**src/rtl/loader_pkg.sv**
```systemverilog
// Shared types and sizes for the program loader: FSM states and frame geometry.
package loader_pkg;

  localparam int unsigned HDR_BYTES  = 2;
  localparam int unsigned WORD_BYTES = 4;
  localparam int unsigned BYTE_W     = 8;
  localparam int unsigned WORD_W     = 32;
  localparam int unsigned CNT_W      = 16;

  typedef enum logic [2:0] {
    ST_IDLE,
    ST_HDR_LO,
    ST_DATA,
    ST_WRITE,
    ST_CSUM,
    ST_DONE,
    ST_ERROR
  } state_t;

endpackage

```
**src/rtl/prog_loader_if.sv**
```systemverilog
// Byte-stream input handshake and instruction-memory write port of the loader.
interface prog_loader_if #(
  parameter int unsigned ADDR_W = 8
);
  logic              in_valid;
  logic [7:0]        in_data;
  logic              in_ready;
  logic              mem_we;
  logic [ADDR_W-1:0] mem_addr;
  logic [31:0]       mem_wdata;

  modport master (
    input  in_valid, in_data,
    output in_ready, mem_we, mem_addr, mem_wdata
  );

  modport slave (
    output in_valid, in_data,
    input  in_ready, mem_we, mem_addr, mem_wdata
  );
endinterface

```
**src/rtl/word_assembler.sv**
```systemverilog
// Big-endian byte-to-word shift register with running XOR checksum of every shifted byte.
module word_assembler
  import loader_pkg::*;
(
  input  logic              clk,
  input  logic              rst,
  input  logic              clear,
  input  logic              shift,
  input  logic [BYTE_W-1:0] din,
  output logic [WORD_W-1:0] word,
  output logic [BYTE_W-1:0] csum,
  output logic              word_full_c
);

  localparam int unsigned IDX_W = $clog2(WORD_BYTES);

  logic [IDX_W-1:0] idx;

  always_ff @(posedge clk) begin
    if (rst || clear) begin
      word <= '0;
      csum <= '0;
      idx  <= '0;
    end else if (shift) begin
      word <= {word[WORD_W-BYTE_W-1:0], din};
      csum <= csum ^ din;
      idx  <= idx + IDX_W'(1);
    end
  end

  // High while the next shifted byte completes the current word.
  assign word_full_c = (idx == IDX_W'(WORD_BYTES - 1));

endmodule

```
**src/rtl/prog_loader.sv**
```systemverilog
// Framed byte-stream loader: fills instruction memory, verifies XOR checksum, then releases core reset.
module prog_loader
  import loader_pkg::*;
#(
  parameter int unsigned ADDR_W = 8
) (
  input  logic          clk,
  input  logic          rst,
  prog_loader_if.master bus,
  output logic          core_rst,
  output logic          done,
  output logic          err
);

  localparam int unsigned IDX_W = ADDR_W + 1;
  localparam int unsigned CMP_W = CNT_W + 1;
  localparam logic [CMP_W-1:0] MAX_WORDS = CMP_W'(1) << ADDR_W;

  state_t            state;
  state_t            state_nxt;
  logic              accept_c;
  logic              asm_clear_c;
  logic              asm_shift_c;
  logic              ready_nxt_c;
  logic              word_full_c;
  logic              ready;
  logic [BYTE_W-1:0] cnt_hi;
  logic [CNT_W-1:0]  n_words;
  logic [IDX_W-1:0]  idx;
  logic [WORD_W-1:0] word;
  logic [BYTE_W-1:0] csum;
  logic [CMP_W-1:0]  n_hdr_c;
  logic              last_word_c;

  assign accept_c    = bus.in_valid && ready;
  assign n_hdr_c     = {1'b0, cnt_hi, bus.in_data};
  assign last_word_c = (CMP_W'(idx) + CMP_W'(1)) == {1'b0, n_words};

  word_assembler u_asm (
    .clk         (clk),
    .rst         (rst),
    .clear       (asm_clear_c),
    .shift       (asm_shift_c),
    .din         (bus.in_data),
    .word        (word),
    .csum        (csum),
    .word_full_c (word_full_c)
  );

  always_ff @(posedge clk) begin
    if (rst) state <= ST_IDLE;
    else     state <= state_nxt;
  end

  always_comb begin
    state_nxt   = state;
    asm_clear_c = 1'b0;
    asm_shift_c = 1'b0;
    case (state)
      ST_IDLE: begin
        asm_clear_c = 1'b1;
        if (accept_c) state_nxt = ST_HDR_LO;
      end
      ST_HDR_LO: begin
        if (accept_c) begin
          if (n_hdr_c == '0)            state_nxt = ST_CSUM;
          else if (n_hdr_c > MAX_WORDS) state_nxt = ST_ERROR;
          else                          state_nxt = ST_DATA;
        end
      end
      ST_DATA: begin
        if (accept_c) begin
          asm_shift_c = 1'b1;
          if (word_full_c) state_nxt = ST_WRITE;
        end
      end
      ST_WRITE: state_nxt = last_word_c ? ST_CSUM : ST_DATA;
      ST_CSUM: begin
        if (accept_c) state_nxt = (csum == bus.in_data) ? ST_DONE : ST_ERROR;
      end
      ST_DONE:  state_nxt = ST_DONE;
      ST_ERROR: state_nxt = ST_ERROR;
      default:  state_nxt = ST_IDLE;
    endcase
  end

  // Ready is a pure function of the state the FSM is entering.
  always_comb begin
    ready_nxt_c = 1'b0;
    case (state_nxt)
      ST_IDLE, ST_HDR_LO, ST_DATA, ST_CSUM: ready_nxt_c = 1'b1;
      default:                              ready_nxt_c = 1'b0;
    endcase
  end

  always_ff @(posedge clk) begin
    if (rst) begin
      cnt_hi     <= '0;
      n_words    <= '0;
      idx        <= '0;
      ready      <= 1'b0;
      bus.mem_we <= 1'b0;
      core_rst   <= 1'b1;
      done       <= 1'b0;
      err        <= 1'b0;
    end else begin
      if (state == ST_IDLE && accept_c)   cnt_hi  <= bus.in_data;
      if (state == ST_HDR_LO && accept_c) n_words <= n_hdr_c[CNT_W-1:0];
      if (state == ST_WRITE)              idx     <= idx + IDX_W'(1);
      ready      <= ready_nxt_c;
      bus.mem_we <= (state_nxt == ST_WRITE);
      core_rst   <= (state_nxt != ST_DONE);
      done       <= (state_nxt == ST_DONE);
      err        <= (state_nxt == ST_ERROR);
    end
  end

  // Word register and index hold steady for the whole WRITE cycle.
  assign bus.in_ready  = ready;
  assign bus.mem_addr  = idx[ADDR_W-1:0];
  assign bus.mem_wdata = word;

endmodule

```
**src/flat_wrapper.sv**
```systemverilog
// flat-port wrapper written by rule: the top's interface ports become plain ports
module prog_loader_flat import loader_pkg::*;
#(
  parameter int unsigned ADDR_W = 8
)
  (clk, rst, core_rst, done, err, bus_in_valid, bus_in_data, bus_in_ready, bus_mem_we, bus_mem_addr, bus_mem_wdata);
  prog_loader_if #(.ADDR_W(ADDR_W)) bus_i ();
  input  logic clk;
  input  logic rst;
  output logic core_rst;
  output logic done;
  output logic err;
  input wire logic [$bits(bus_i.in_valid)-1:0] bus_in_valid;
  input wire logic [$bits(bus_i.in_data)-1:0] bus_in_data;
  output wire logic [$bits(bus_i.in_ready)-1:0] bus_in_ready;
  output wire logic [$bits(bus_i.mem_we)-1:0] bus_mem_we;
  output wire logic [$bits(bus_i.mem_addr)-1:0] bus_mem_addr;
  output wire logic [$bits(bus_i.mem_wdata)-1:0] bus_mem_wdata;
  assign bus_i.in_valid = bus_in_valid;
  assign bus_i.in_data = bus_in_data;
  assign bus_in_ready = bus_i.in_ready;
  assign bus_mem_we = bus_i.mem_we;
  assign bus_mem_addr = bus_i.mem_addr;
  assign bus_mem_wdata = bus_i.mem_wdata;
  prog_loader #(.ADDR_W(ADDR_W)) u_core (.clk(clk), .rst(rst), .bus(bus_i), .core_rst(core_rst), .done(done), .err(err));
endmodule
```
**config.mk**
```make
export PLATFORM = ihp-sg13g2
export DESIGN_NAME = prog_loader_flat
export DESIGN_NICKNAME = d
export VERILOG_FILES = /design/src/rtl/loader_pkg.sv /design/src/rtl/prog_loader_if.sv /design/src/rtl/word_assembler.sv /design/src/rtl/prog_loader.sv /design/src/flat_wrapper.sv
export SDC_FILE = /design/constraint.sdc
export NUM_CORES = 1
export LEC_CHECK = 0
export BUFFER_PORTS_ARGS = -buffer_cell sg13g2_buf_2
export CAP_MARGIN = 15
export CORE_ASPECT_RATIO = 1.5
export CORE_UTILIZATION = 45
export CTS_CLUSTER_SIZE = 6
export DETAILED_ROUTE_END_ITERATION = 8
export GPL_ROUTABILITY_DRIVEN = 0
export GPL_TIMING_DRIVEN = 0
export PLACE_DENSITY = 0.66
export SETUP_SLACK_MARGIN = 0.3
export SYNTH_ARGS = -nofsm -noshare
export SYNTH_HDL_FRONTEND = slang
export SYNTH_SLANG_ARGS = --single-unit
```
**constraint.sdc**
```tcl
create_clock -name clk -period 3.35 [get_ports clk]
set_input_delay 0.1675 -clock clk [delete_from_list [all_inputs] [get_ports clk]]
set_output_delay 0.1675 -clock clk [all_outputs]
set_load 0.1 [all_outputs]
```
# After elaboration in Yosys (flattened, before gate mapping)
# Index checks and enable logic that the tools add are counted.
dict set report op_classes {
  n_addsub 3
  n_lt_le_gt_ge 1
  n_eq_ne 16
  mux 14
  bitwise 1
  n_reduce_logical 8
}
# op count
set ops {}
lappend ops {{$mux W3} 8}
lappend ops {{$pmux W3 S7} 1}
lappend ops {{$eq A3 B3 Y1 const B} 6}
lappend ops {{$eq A17 B16 Y1} 1}
lappend ops {{$logic_not A17 Y1} 1}
lappend ops {{$gt A16 B9 Y1 const B} 1}
lappend ops {{$eq A3 B2 Y1 const B} 4}
lappend ops {{$add A9 B1 Y10 const B} 1}
lappend ops {{$add A9 B1 Y9 const B} 1}
lappend ops {{$eq A8 B8 Y1} 1}
lappend ops {{$xor A8 B8 Y8} 1}
lappend ops {{$eq A3 B1 Y1 const B} 2}
lappend ops {{$logic_not A3 Y1} 2}
lappend ops {{$mux W1} 4}
lappend ops {{$reduce_or A4 Y1} 1}
lappend ops {{$logic_and A1 B1 Y1} 3}
lappend ops {{$ne A3 B3 Y1 const B} 1}
lappend ops {{$add A2 B1 Y2 const B} 1}
lappend ops {{$eq A2 B2 Y1 const B} 1}
lappend ops {{$mux W2} 1}
lappend ops {{$logic_or A1 B1 Y1} 1}
dict set report totals {
  register_bits 83
  inputBits 11
  output_inout_bits 45
  wordCells 55
}

# Longest topological paths before layout
dict set report depth {
  depth_word 8
  mapped_depth 8
  ltp_nobuf 7
}

# Modules after synthesis
# A second synthesis with hierarchy kept.
dict set report unflattened {
  hier_cells 443
  hier_area_um2 7919.8
}
# module n_inst cells_each area_per_inst_um2 seq_area_each_um2
set modules_own_cells {}
lappend modules_own_cells {prog_loader 1 269 4211.2 2008.5}
lappend modules_own_cells {word_assembler 1 174 3708.6 2057.5}

# Worst setup path after synthesis
# No wires, ideal clock.
dict set report synth_path {
  path_kind {register to register}
  from {register u_core.ready, in the netlist u_core.bus.in_ready}
  to {register u_core.ready, in the netlist u_core.bus.in_ready}
  setup_ps 119
  arrival_ps 1355
  required_ps 3231
  path_slack_ps 1876
  stages_incl_launch_ff 9
  n_path_buf 1
  path_cell_list {dfrbpq_1 -> nand2_1 -> nor2_1 -> and2_1 -> buf_2 -> nand3_1 -> nor2b_1 -> and2_1 -> a21o_1}
}
dict set report synth_via {
  elab_chain_cells 6
}
# item line
set synth_lines {}
lappend synth_lines {{from (decl)} prog_loader.sv:26} ;# logic ready;
lappend synth_lines {{from (signal assigned)} prog_loader.sv:110} ;# ready <= ready_nxt_c;
lappend synth_lines {{$logic_and A1 B1 Y1 (*)} prog_loader.sv:35} ;# assign accept_c = bus.in_valid && ready;
lappend synth_lines {{$mux W3 (on tied branches)} --}
lappend synth_lines {{$pmux W3 S7 (*)} prog_loader.sv:59} ;# case (state)
lappend synth_lines {{$eq A3 B1 Y1 (tied with other cells)} prog_loader.sv:90} ;# case (state_nxt)
lappend synth_lines {{$reduce_or A4 Y1 (*)} prog_loader.sv:90}
lappend synth_lines {{$mux W1 (*)} prog_loader.sv:90}
# Mark *: on every way between the ends. The rest lies on a longest branch, timed or not.
# A chain may end at the register's enable or synchronous reset.

# Final worst setup path
dict set report layout_path {
  from {register u_core.idx[0]}
  to {register u_core.ready, in the netlist u_core.bus.in_ready}
}
dict set report layout_via {
  elab_chain_cells 7
}
# item line
set layout_lines {}
lappend layout_lines {{from (decl)} prog_loader.sv:29} ;# logic [IDX_W-1:0] idx;
lappend layout_lines {{from (signal assigned)} prog_loader.sv:109} ;# if (state == ST_WRITE) idx <= idx + IDX_W'(1);
lappend layout_lines {{$add A9 B1 Y10 (*)} prog_loader.sv:37} ;# assign last_word_c = (CMP_W'(idx) + CMP_W'(1)) == {1'b0, n_words};
lappend layout_lines {{$eq A17 B16 Y1 (*)} prog_loader.sv:37}
lappend layout_lines {{$mux W3 (*)} prog_loader.sv:77} ;# ST_WRITE: state_nxt = last_word_c ? ST_CSUM : ST_DATA;
lappend layout_lines {{$pmux W3 S7 (*)} prog_loader.sv:59}
lappend layout_lines {{$eq A3 B1 Y1 (tied with other cells)} prog_loader.sv:90}
lappend layout_lines {{$reduce_or A4 Y1 (*)} prog_loader.sv:90}
lappend layout_lines {{$mux W1 (*)} prog_loader.sv:90}
# Marked as above.

==> metrics <==
P_leak 457.3 nW; maximum vdd drop 3013 uV; ANT cells 0; placed inst area 8577 um2; Area contributors post-synth dfrbpq_1 55%, nand2_1 13%, a21oi_1 7.5%, xnor2_1 3.8%, xor2_1 3.8%; Routed Antenna Nets 0; drt pass-1 iters 4; main combinational cell family by area after synthesis simple AND/OR/NAND/NOR gates; pin count of the biggest net entering global routing 17; pre-CTS worst setup slack 1.594 ns; Mapped Cells between 400 and 500; Ys Warns 1; CP Data Arrival Time 1.97 ns; io pins 56; CTS Buf Count 17; max-cap violations 0; Seq/Total Area, Yosys roughly 55%; htree depth 4; wire per inst 22.58 um; IO buf count 55; Sink Count slightly above 80; critical path class register to register; Chip Width 139.3 um; synth-to-layout area growth 27.94%; initial antenna violation count 0; final slew viol count 0; Final Hold Vio Count 0; CP required 3.53 ns; Vias/cell 5.331; Setup Skew 0.002753 ns; total number of vias 3353; Worst Setup Start Kind register; Critical-path top delay cell nand4_1; synthesized cell area 7345 um2; Period minus WS final around 1.8 ns; crit-path cells buf_16 -> buf_1 -> nand4_1 -> nor3_1 -> mux2_1 -> nor4_2 -> a21oi_2 -> and2_1 -> a21o_1; CP top delay family simple AND/OR/NAND/NOR gates; setup bufs post-CTS 0; RSZ-0062 raised after global routing no; share of cells above drive strength 1 13.20%; hpwl dp between 10000 and 15000 um; xor-xnor portion of the synthesized cell area 7.510%; pins over their fanout limit 1; final global-route overflow total 0; final setup vio count 0; Simple-Gate Fraction of Synth Area a little under a quarter; DRC errors left 0; WL final 14200 um; Power Dens Cells 274.2 nW/um2; CTS Root Cell buf_8; Peak Freq 557.9 MHz; chip height 191.5 um; vias in the first global route 3344; Core Box Area around 16000 um2; top cell type's share of synthesized area 55.36%; failing checks fanout limit; clock buffer depth 2; Worst-Skew Late Latency about 0.29 ns; Synth area leader dfrbpq_1; Final #Nets 629; CP bufs+invs 2; initial core utilization between 40% and 50%; first-pass GRT wire length 22420 um; Distinct cells, synth 31; outcome finished with violations; Setup crit end kind register; final worst path period share 53.50%; syn avg cell area around 17 um2; setup_tns 0 ns; Slew HR 79.92%; GR Util All Layers 7.674%; post-route cell area 9397 um2; clock-pin slew on the worst setup and hold paths around 0.03 ns; commonest non-fill, non-tap cell in the layout nand2_1; mux contribution to synthesized area 0.2470%; Worst Max-Slew Pin Slew 0.5035 ns; CTS tree done; FILL cells 905; Initial DRC Count 238; HP Class input pin to register; tap cells 0; die area 26670 um2; FF/Latch Area 4066 um2; Synth Register Bits 83; Post-CTS Resized 0; Multi-input gate area slightly below 3000 um2; Max stage delay on crit path 0.28 ns; compound-gate portion of the synthesized area 9.659%; cts hold-fix bufs 0; row cnt 41; most frequent cells in the layout 128 x nand2_1, 83 x dfrbpq_1, 83 x tiehi; Final Worst Setup Slack about 1.6 ns; Crit Path Max Fanout 8
synth_stat cells (all sizes together):
library cell	n
nand2	128
a22oi	1
nand3	7
a21o	4
nand3b	1
nand2b	3
nor4	10
nor3	10
dfrbpq	83
xnor2	19
nor2	31
o21ai	4
and4	1
a21oi	63
a221oi	2
nand4	6
buf	30
xor2	19
inv	6
or3	2
nor2b	3
mux2	1
and2	5
tiehi	1
or2	2
and3	1
metrics by stage:
stage	hold slack [ns]	power, mW	instances	util [%]
2_1_floorplan	0.2733	1.491	525	-
3_3_place_gp	0.2874	1.530	580	52.52
3_5_place_dp	0.2928	1.542	599	53.38
4_1_cts	0.05716	2.595	629	58.48
5_1_grt	0.06970	2.652	629	58.48
6_report	0.08206	2.576	629	58.48
final timing paths:
check / endpoint / slack [ns] / from / cells past startpoint
min reg2reg: u_core.u_asm.word[30] / 0.30 / u_core.u_asm.word[30] / 2
max: u_core.bus.in_ready / 1.56 / u_core.idx[0] / 9
max reg2reg: u_core.bus.in_ready / 1.56 / u_core.idx[0] / 9
min: u_core.cnt_hi[3] / 0.08 / bus_in_data[3] / 3
routing by layer:
metal / share of wire (%) / GRT usage, % / wire length [um] / vias up
Metal1: - / - / - / 1808
Metal2: 61 / 23.04 / 8684 / 1454
Metal3: 34 / 9.015 / 4802 / 91
Metal4: 5.0 / 0.5437 / 716 / 0
Metal5: 0 / 0 / 0 / -
worst reg2reg max path, delay by kind of cell (launching register included):
kind | cells | stage delay (ns)
AOI/OAI and AO/OA | 2 | 0.22
buffers and inverters | 2 | 0.27
DFF | 1 | 0.22
muxes | 1 | 0.23
and+or+nand+nor | 4 | 0.73
report_power, final:
part / switching, mW / total, mW / internal [mW]
sequential: 0.0111 / 1.38 / 1.37
clock: 0.320 / 1.05 / 0.725
combinational: 0.106 / 0.150 / 0.0442
logic make-up after synthesis:
| kind of cell | after synthesis |
|---|---|
| AND/OR/NAND/NOR | 210 |
| flip-flops | 83 |
| AO/OA/AOI/OAI | 74 |
| XOR/XNOR | 38 |
| buffers and inverters | 36 |
| multiplexers | 1 |
| other | 1 |
layout make-up:
class	count	area share, %
flip-flops and latches	83	43.27
multi-input cells	323	31.65
clock buffers	17	7.975
repair buffers	74	6.777
tie cells	83	6.411
plain buffers	30	2.819
clock inverters	13	0.7530
inverters	6	0.3476
flip-flops by register name (all words and copies together) (netlist names):
name,flops
u_core.state,3
u_core.cnt_hi,8
u_core.bus.in_ready,1
u_core.done,1
u_core.n_words,16
u_core.core_rst,1
u_core.u_asm.idx,2
u_core.u_asm.csum,8
u_core.err,1
u_core.u_asm.word,32
u_core.idx,9
u_core.bus.mem_we,1
No activity file was read; power rests on OpenSTA's default activity.
